===== src/rtl/ann_result_collector.sv =====
`default_nettype none
// ============================================================================
// Module   : ann_result_collector
// Function : Captures passing cascade windows into a result FIFO and merges
//            adjacent same-scale hits. Keeps per-frame face/overflow stats.
// Revision : 1.0
// ============================================================================
module ann_result_collector #(
    parameter int DEPTH      = 64,
    parameter int AW         = 6,
    parameter int MERGE_DIST = 2,
    parameter int HITW       = 4
) (
    input  logic                iClk,
    input  logic                iReset_n,
    input  logic                iWrreq_OM,
    input  logic                iPass,
    input  logic [9:0]          iWin_x,
    input  logic [9:0]          iWin_y,
    input  logic [3:0]          iScale,
    input  logic                iFrame_start,
    input  logic                iRdreq,
    output logic [HITW+23:0]    oRd_data,
    output logic                oRd_valid,
    output logic                oEmpty,
    output logic                oFull,
    output logic [AW:0]         oUsedw,
    output logic [15:0]         oFace_count,
    output logic                oOverflow
);

    localparam int               DW       = HITW + 24;
    localparam logic [AW:0]      FULL_LVL = (AW+1)'(DEPTH);
    localparam logic [HITW-1:0]  HIT_MAX  = '1;
    localparam logic signed [10:0] MD     = 11'(MERGE_DIST);

    logic [DW-1:0]   mem_q [DEPTH];

    logic [AW-1:0]   wr_ptr_q, wr_ptr_d;
    logic [AW-1:0]   rd_ptr_q, rd_ptr_d;
    logic [AW:0]     usedw_q, usedw_d;
    logic            empty_q, empty_d;
    logic            full_q, full_d;
    logic [DW-1:0]   rd_data_q, rd_data_d;
    logic            rd_valid_q, rd_valid_d;
    logic [15:0]     face_q, face_d;
    logic            overflow_q, overflow_d;
    logic            last_valid_q, last_valid_d;
    logic [9:0]      last_x_q, last_x_d;
    logic [9:0]      last_y_q, last_y_d;
    logic [3:0]      last_scale_q, last_scale_d;

    logic              det, pop, pop_last, near, merge, push, drop;
    logic signed [10:0] dx, dy;
    logic [AW-1:0]     last_idx;
    logic [HITW-1:0]   hits_old, hits_new;
    logic [15:0]       face_base;

    always_comb begin
        det      = iWrreq_OM & iPass;
        pop      = iRdreq & ~empty_q;
        pop_last = pop & (usedw_q == (AW+1)'(1));
        dx       = $signed({1'b0, iWin_x}) - $signed({1'b0, last_x_q});
        dy       = $signed({1'b0, iWin_y}) - $signed({1'b0, last_y_q});
        near     = last_valid_q & ~iFrame_start & (iScale == last_scale_q) &
                   (dx >= -MD) & (dx <= MD) & (dy >= -MD) & (dy <= MD);
        // A merge into the entry being popped this cycle becomes a fresh write
        merge    = det & near & ~pop_last;
        push     = det & ~merge & ~full_q;
        drop     = det & ~merge & full_q;
        last_idx = wr_ptr_q - 1'b1;
        hits_old = mem_q[last_idx][DW-1:24];
        hits_new = (hits_old == HIT_MAX) ? hits_old : hits_old + 1'b1;

        wr_ptr_d = wr_ptr_q + {{(AW-1){1'b0}}, push};
        rd_ptr_d = rd_ptr_q + {{(AW-1){1'b0}}, pop};
        usedw_d  = usedw_q + {{AW{1'b0}}, push} - {{AW{1'b0}}, pop};
        empty_d  = (usedw_d == '0);
        full_d   = (usedw_d == FULL_LVL);

        rd_valid_d = pop;
        rd_data_d  = pop ? mem_q[rd_ptr_q] : rd_data_q;
        overflow_d = overflow_q | drop;

        face_base = iFrame_start ? 16'd0 : face_q;
        face_d    = ((merge | push) && face_base != 16'hFFFF) ? face_base + 16'd1
                                                              : face_base;

        last_valid_d = last_valid_q & ~iFrame_start & ~pop_last;
        last_x_d     = last_x_q;
        last_y_d     = last_y_q;
        last_scale_d = last_scale_q;
        if (push || merge) begin
            last_x_d = iWin_x;
            last_y_d = iWin_y;
        end
        if (push) begin
            last_valid_d = 1'b1;
            last_scale_d = iScale;
        end
    end

    always_ff @(posedge iClk) begin
        if (!iReset_n) begin
            wr_ptr_q     <= '0;
            rd_ptr_q     <= '0;
            usedw_q      <= '0;
            empty_q      <= 1'b1;
            full_q       <= 1'b0;
            rd_data_q    <= '0;
            rd_valid_q   <= 1'b0;
            face_q       <= '0;
            overflow_q   <= 1'b0;
            last_valid_q <= 1'b0;
            last_x_q     <= '0;
            last_y_q     <= '0;
            last_scale_q <= '0;
        end else begin
            wr_ptr_q     <= wr_ptr_d;
            rd_ptr_q     <= rd_ptr_d;
            usedw_q      <= usedw_d;
            empty_q      <= empty_d;
            full_q       <= full_d;
            rd_data_q    <= rd_data_d;
            rd_valid_q   <= rd_valid_d;
            face_q       <= face_d;
            overflow_q   <= overflow_d;
            last_valid_q <= last_valid_d;
            last_x_q     <= last_x_d;
            last_y_q     <= last_y_d;
            last_scale_q <= last_scale_d;
        end
    end

    // Storage needs no reset; pointers and occupancy define what is live
    always_ff @(posedge iClk) begin
        if (iReset_n) begin
            if (push)
                mem_q[wr_ptr_q] <= {{{(HITW-1){1'b0}}, 1'b1}, iScale, iWin_y, iWin_x};
            else if (merge)
                mem_q[last_idx][DW-1:24] <= hits_new;
        end
    end

    assign oRd_data    = rd_data_q;
    assign oRd_valid   = rd_valid_q;
    assign oEmpty      = empty_q;
    assign oFull       = full_q;
    assign oUsedw      = usedw_q;
    assign oFace_count = face_q;
    assign oOverflow   = overflow_q;

endmodule
`default_nettype wire


===== config.mk =====
export PLATFORM = asap7
export DESIGN_NAME = ann_result_collector
export DESIGN_NICKNAME = d
export VERILOG_FILES = /design/src/rtl/ann_result_collector.sv
export SDC_FILE = /design/constraint.sdc
export NUM_CORES = 2
export LEC_CHECK = 0
export BUFFER_PORTS_ARGS = -buffer_cell BUFx2_ASAP7_75t_R
export CORE_ASPECT_RATIO = 2
export CORE_UTILIZATION = 60
export CORNER = TC
export CTS_BUF_LIST = BUFx2_ASAP7_75t_R BUFx4_ASAP7_75t_R BUFx8_ASAP7_75t_R
export CTS_CLUSTER_DIAMETER = 5
export DETAILED_ROUTE_END_ITERATION = 6
export GPL_TIMING_DRIVEN = 0
export HOLD_SLACK_MARGIN = 6.0
export PLACE_DENSITY_LB_ADDON = 0.12
export SETUP_SLACK_MARGIN = 5.0
export SLEW_MARGIN = 20
export SYNTH_ARGS = -nofsm -noshare
export SYNTH_HDL_FRONTEND = slang
export SYNTH_SLANG_ARGS = --single-unit

===== constraint.sdc =====
# times in ps, capacitances in fF
create_clock -name iClk -period 890 [get_ports iClk]
set_input_delay 89 -clock iClk [delete_from_list [all_inputs] [get_ports iClk]]
set_output_delay 89 -clock iClk [all_outputs]
set_load 0.5 [all_outputs]

Word level (Yosys, flattened, before mapping)
Memories as Yosys holds them, arrays and structs flattened. A register that Yosys moved wholly into a read port is not among the register bits.
Index checks and enable logic that the tools add are counted.
Word-level totals
  register bits after elaboration: 64
  bits in writable memories: 1792
  input bits: 30
  output and inout port bits: 55
  logic and storage cells: 72
  memories kept: 1
Memories
  mem_q: words 64, width 28, rd ports 2, clocked after Yosys merged registers in 1, wr ports 1, RTL line 37  | logic [DW-1:0] mem_q [DEPTH];
Cells by class
  add/subtract/negate cells: 9
  $lt $le $gt $ge: 4
  equality and inequality tests: 5
  multiplexer cells: 14
  bitwise gates (word level): 22
  reductions and logical operators: 5
Operators with widths (number)
  $mux W16: 2
  $mux W28: 1
  $reduce_or A28 Y1: 1
  $ge A11 B2 Y1 const B: 2
  $le A11 B3 Y1 const B: 2
  $sub A10 B10 Y11: 2
  $add A16 B1 Y16 const B: 1
  $ne A16 B16 Y1 const B: 1
  $and A1 B1 Y1: 15
  $add A6 B1 Y6: 2
  $mux W1: 8
  $add A7 B1 Y7: 1
  $eq A7 B1 Y1 const B: 1
  $eq A7 B7 Y1 const B: 1
  $logic_not A7 Y1: 1
  $sub A7 B1 Y7: 1
  $mux W6: 1
  $sub A6 B1 Y6 const B: 1
  $not A1 Y1: 5
  $add A4 B1 Y4 const B: 1
  $eq A4 B4 Y1: 1
  $eq A4 B4 Y1 const B: 1
  $mux W4: 1
  $mux W2: 1
  other kinds (4): 5

Logic depth before layout (Yosys ltp)
  word-level depth: 17
  gate-level depth with buffers: 21
  gate-level depth less buffers: 20

Worst setup path after synthesis
No wires, ideal clock.
  path kind: input to register
  from: in iWin_x[0]
  to: reg empty_q, in the netlist oEmpty
  library setup time: 19.6 ps
  arrival: 701.0 ps
  required time: 870.4 ps
  slack: 169.4 ps
  stages on the path: 20
  buffers on the path: 2
  cells stage by stage: NOR2x1 FAx1 MAJx2 MAJx2 AO32x1 XNOR2x1 OR5x1 OR5x1 AOI21x1 AO21x1 BUFx2 BUFx2 NAND2x1 FAx1 XNOR2x2 NAND2x1 OA211x2 OA21x2 AND4x1 AO21x1
On the way
  word-level cells in the longest chain between the ends: 14
  elaborated cells on any way between the ends: 15
  those cells by class: add/sub (3); order compare (2); bitwise (9); reduce/logical (1)
RTL lines
  start: declaration: RTL line 18  | input logic [9:0] iWin_x,
  $sub A10 B10 Y11 (*): RTL line 63  | dx = $signed({1'b0, iWin_x}) - $signed({1'b0, last_x_q});
  $ge A11 B2 Y1: RTL line 66  | (dx >= -MD) & (dx <= MD) & (dy >= -MD) & (dy <= MD);
  $and A1 B1 Y1: RTL line 65  | near = last_valid_q & ~iFrame_start & (iScale == last_scale_q) &
  $and A1 B1 Y1 (*) (3 in a row): RTL line 66
  $and A1 B1 Y1 (*) (2 in a row): RTL line 68  | merge = det & near & ~pop_last;
  $not A1 Y1 (*): RTL line 69  | push = det & ~merge & ~full_q;
  $and A1 B1 Y1 (*) (2 in a row): RTL line 69
  $add A7 B1 Y7 (*): RTL line 77  | usedw_d = usedw_q + {{AW{1'b0}}, push} - {{AW{1'b0}}, pop};
  $sub A7 B1 Y7 (*): RTL line 77
  $logic_not A7 Y1 (*): RTL line 78  | empty_d = (usedw_d == '0);
  end signal: assignment: RTL line 122  | empty_q <= empty_d;
  end: declaration: RTL line 42  | logic empty_q, empty_d;
Mark *: on every way between the ends. The rest lies on a longest branch, timed or not.
A chain may end at the register's enable or synchronous reset.

Final worst setup path
  from: reg last_x_q[1]
  to: reg empty_q, in the netlist oEmpty
On the way
  word-level cells in the longest chain between the ends: 14
  elaborated cells on any way between the ends: 15
  those cells by class: add/sub (3); order compare (2); bitwise (9); reduce/logical (1)
RTL lines
  start: declaration: RTL line 49  | logic [9:0] last_x_q, last_x_d;
  start signal: assignment: RTL line 129  | last_x_q <= last_x_d;
  $sub A10 B10 Y11 (*): RTL line 63
  $ge A11 B2 Y1: RTL line 66
  $and A1 B1 Y1: RTL line 65
  $and A1 B1 Y1 (*) (3 in a row): RTL line 66
  $and A1 B1 Y1 (*) (2 in a row): RTL line 68
  $not A1 Y1 (*): RTL line 69
  $and A1 B1 Y1 (*) (2 in a row): RTL line 69
  $add A7 B1 Y7 (*): RTL line 77
  $sub A7 B1 Y7 (*): RTL line 77
  $logic_not A7 Y1 (*): RTL line 78
Marked as above.

==> flow_summary_export.csv <==
group,metric,value,unit
run_status,outcome,"completed",
floorplanning,die_area,0.00247,mm²
synth,synthTopCellsByArea,"DFFHQNx1_ASAP7_75t_R, AO21x1_ASAP7_75t_R, OA21x2_ASAP7_75t_R",
synth,synth.cells.most_frequent,"AO21x1_ASAP7_75t_R, DFFHQNx1_ASAP7_75t_R, NAND2x1_ASAP7_75t_R, OA21x2_ASAP7_75t_R, BUFx2_ASAP7_75t_R",
finish,final_cell_count_no_fill,11758,
pwr,design_power_total,6.12,mW
synth,yosys.cell_count.top_type,"AO21x1_ASAP7_75t_R",
clock_network,clkSlewWorstSetupHoldPaths,16,ps
clock_network,numCtsBuffers,201,
synth,synthesis.area,0.00136,mm²
global_routing,maximum_number_of_pins_on_one_net_before_global_route_repair,14,
global_routing,overflow,0,
clock_network,ctsLongestPathBuffers,4,
worst_setup_path,largest_driver_fanout_on_the_critical_path,10,
sta,timing.final.crit_share,0.957,
sta,achievable-frequency,1170,MHz
worst_setup_path,timing_worst_setup_path_type,"flip-flop to flip-flop",
worst_setup_path,cp-start-kind,"flip-flop",
global_routing,grtUsagem2,0.437,
worst_setup_path,rr_worst_depth,20,
floorplanning,chipHeight,69.3,µm
pwr,leakagePower,1560,nW
global_routing,grtUsageTotal,0.292,
floorplanning,pin_count,85,
synth,synthDominantCellAreaShare,0.405,
synth,synth_compound_gate_area_share,0.304,
sta,final-setup-viol-count,0,
global_routing,grt_pass1_wl,79.4,mm
min_path,hp-class,"input port to flip-flop",
synth,post_synth_xor_area_fraction,0.00793,
floorplanning,initial_core_util,0.604,
clock_network,worst_skew_pair.late_latency,141,ps
synth,ys_async_sr_fraction,0,
synth,ys_types,44,
placed_design,placedCellCount,11368,
finish,drive_gt1_frac,0.381,
routing,detail_route.drc_violations,0,
job,cap_viol_max_count,0,
routing,detail_route.wl_per_cell,5.31,µm
min_path,holdPathStages,3,
placed_design,placed_inst_area,0.00138,mm²
sta,grt_setup_unrepaired,"no",
routing,wirelength,62.4,mm
worst_setup_path,worstPathArrival,968,ps
global_routing,grt_most_used_layer,"M3",
clock_network,ctsHtreeMaxLevel,4,
routing,pre_repair_dr_iteration_count,6,
clock_network,cts_root_buffer,"BUFx8_ASAP7_75t_R",
synth,ys_seq_area_frac,0.405,
finish,n_antenna_cell,0,
clock_network,tritoncts,"built",
synth,post_synth.cell_area_avg,0.127,µm²
floorplanning,dieWidth,35.6,µm
finish,fill_cell_total_of_the_finished_layout,12289,
routing,viasPerCell,9.88,
placed_design,dpl.hpwl,48.5,mm
clock_network,cts_setup_buffers,0,
finish,post-route-cell-area,0.00143,mm²
sta,worst_hold_slack,19.0,ps
finish,area_growth_syn_to_layout,5.68,%
synth,post_synthesis_share_of_cell_area_spent_on_and_or_nand_and_nor_gates,0.211,
clock_network,numClockSinks,1884,
worst_setup_path,endpoint_class_of_the_critical_path,"flip-flop",
routing,ant_nets,0,
synth,synth.ff_latch_count,1884,
worst_setup_path,cp_data_required_time,1006,ps
placed_design,gp_congestion,0.840,
sta,period_needed,852,ps
routing,initialDrtViolationCount,3202,
floorplanning,core.rowCount,248,
synth,fraction_of_the_mapped_netlist_area_in_adder_cells,0.00142,
synth,netlist_instances,10673,
synth,synth_comb_area_leader,"compound AO/OA/AOI/OAI gates",
sta,final_hold_violation_count,0,
synth,mappedNetlistNets,10706,
synth,synth_top_flop_cell,"DFFHQNx1_ASAP7_75t_R",
pwr,p_per_area,4260,mW/mm²
sta,clock_skew,12.7,ps
global_routing,use_m3,0.560,
synth,synth_largest_area_cell,"DFFHQNx1_ASAP7_75t_R",
finish,finish.net_count,11023,
sta,tightest_slew,216,ps
sta,max-slew-margin-rel,0.326,
global_routing,first_global_vias,97053,
sta,timing_max_transition_violations_final,0,
sta,final_layout_setup_total_negative_slack,0,ps
placed_design,port_buffers,74,
pwr,ir_worst_vdd,1.83,mV
floorplanning,core-area,0.00225,mm²
synth,yosys_warnings,1,
routing,dr_total_vias,116184,
global_routing,m4_track_utilization_from_global_routing,0.124,
[routing by layer]
layer | wire (µm) | share of wire | up-vias
M2 | 12700 | 0.20 | 61208
M6 | 371 | 0.0059 | 86
M4 | 9660 | 0.15 | 4060
M1 | - | - | 37070
M5 | 11700 | 0.19 | 398
M3 | 27500 | 0.44 | 13362
M7 | 427 | 0.0068 | -
[sequential cells by signal (all words and copies together), names as in the netlist, 4 cells and up]
| register | flops |
|---|---|
| last_scale_q | 4 |
| last_x_q | 10 |
| last_y_q | 10 |
| mem_q | 1792 |
| oFace_count | 16 |
| oRd_data | 28 |
| oUsedw | 7 |
| rd_ptr_q | 6 |
| wr_ptr_q | 6 |
[cell type report]
class                   instances  area, µm²  share of cell area
inverters                     263       11.5             0.00802
well taps                     621       18.1              0.0126
multi-input cells            7446        713               0.497
flip-flops and latches       1884        549               0.383
repair buffers                114       8.31             0.00579
clock inverters                24       1.68             0.00117
clock buffers                 326       49.0              0.0341
plain buffers                1080       83.7              0.0584
[cell families (layout without fill, tap and decap cells)]
group                      Yosys count  after routing
and+or+nand+nor                   3256           3256
buffers and inverters             1343           1807
AOI/OAI and AO/OA                 4110           4110
xor gates and xnor gates            67             67
DFF                               1884           1884
adders and majority gates           13             13
[repair_timing]
item | 4_1_cts | 5_1_grt
gates resized for setup | 0 | 0
hold buffers | 40 | 0
hold endpoints to repair | 28 | 0
[stage by stage]
| stage | setup slack (ps) | utilization |
|---|---|---|
| after floorplan | 169 | - |
| after global placement | 6.75 | 0.614 |
| after detailed placement | -2.80 | 0.614 |
| after CTS | 43.4 | 0.638 |
| after global routing | 22.8 | 0.638 |
| final | 38.3 | 0.638 |
[layout by cell type (no fill, tap or decap), drive strengths merged, types with 42 or more instances in the layout]
| master | Yosys | routed |
|---|---|---|
| AND2 | 746 | 746 |
| AND3 | 441 | 441 |
| AO21 | 1988 | 1988 |
| AO221 | 45 | 45 |
| AOI21 | 367 | 367 |
| BUF | 1080 | 1520 |
| DFFHQN | 1884 | 1884 |
| INV | 263 | 287 |
| NAND2 | 1157 | 1157 |
| NOR2 | 463 | 463 |
| OA21 | 1043 | 1043 |
| OA211 | 541 | 541 |
| OR2 | 227 | 227 |
| OR3 | 162 | 162 |
| XNOR2 | 42 | 42 |
[report_power, final]
part	internal (mW)	switching, mW
Sequential	2.59	0.0436
Clock	1.03	0.936
Combinational	0.571	0.945
Total	4.19	1.93
[critical path, cell delays in order, from the launching register on]
cell and delay, ps:
DFFHQNx1_ASAP7_75t_R 68, INVx1_ASAP7_75t_R 25, FAx1_ASAP7_75t_R 31, MAJx2_ASAP7_75t_R 36, MAJx2_ASAP7_75t_R 32, AO32x1_ASAP7_75t_R 39
XNOR2x1_ASAP7_75t_R 24, OR5x1_ASAP7_75t_R 48, OR5x1_ASAP7_75t_R 68, AOI21x1_ASAP7_75t_R 63, AO21x1_ASAP7_75t_R 41, BUFx2_ASAP7_75t_R 41
BUFx2_ASAP7_75t_R 58, NAND2x1_ASAP7_75t_R 31, FAx1_ASAP7_75t_R 52, XNOR2x2_ASAP7_75t_R 48, NAND2x1_ASAP7_75t_R 15, OA211x2_ASAP7_75t_R 29
OA21x2_ASAP7_75t_R 23, AND4x1_ASAP7_75t_R 31, AO21x1_ASAP7_75t_R 20
[path summary, 6_finish.rpt]
path / from / to / slack [ps]
worst max-delay path: last_x_q[1]$_SDFFE_PN0P_ / oEmpty$_SDFF_PN1_ / 38
worst min-delay path: iWin_x[5] / last_x_q[5]$_SDFFE_PN0P_ / 19
worst max register to register: last_x_q[1]$_SDFFE_PN0P_ / oEmpty$_SDFF_PN1_ / 38
worst min register to register: mem_q[38][17]$_DFFE_PP_ / mem_q[38][17]$_DFFE_PP_ / 51
No activity file was read; power rests on OpenSTA's default activity.
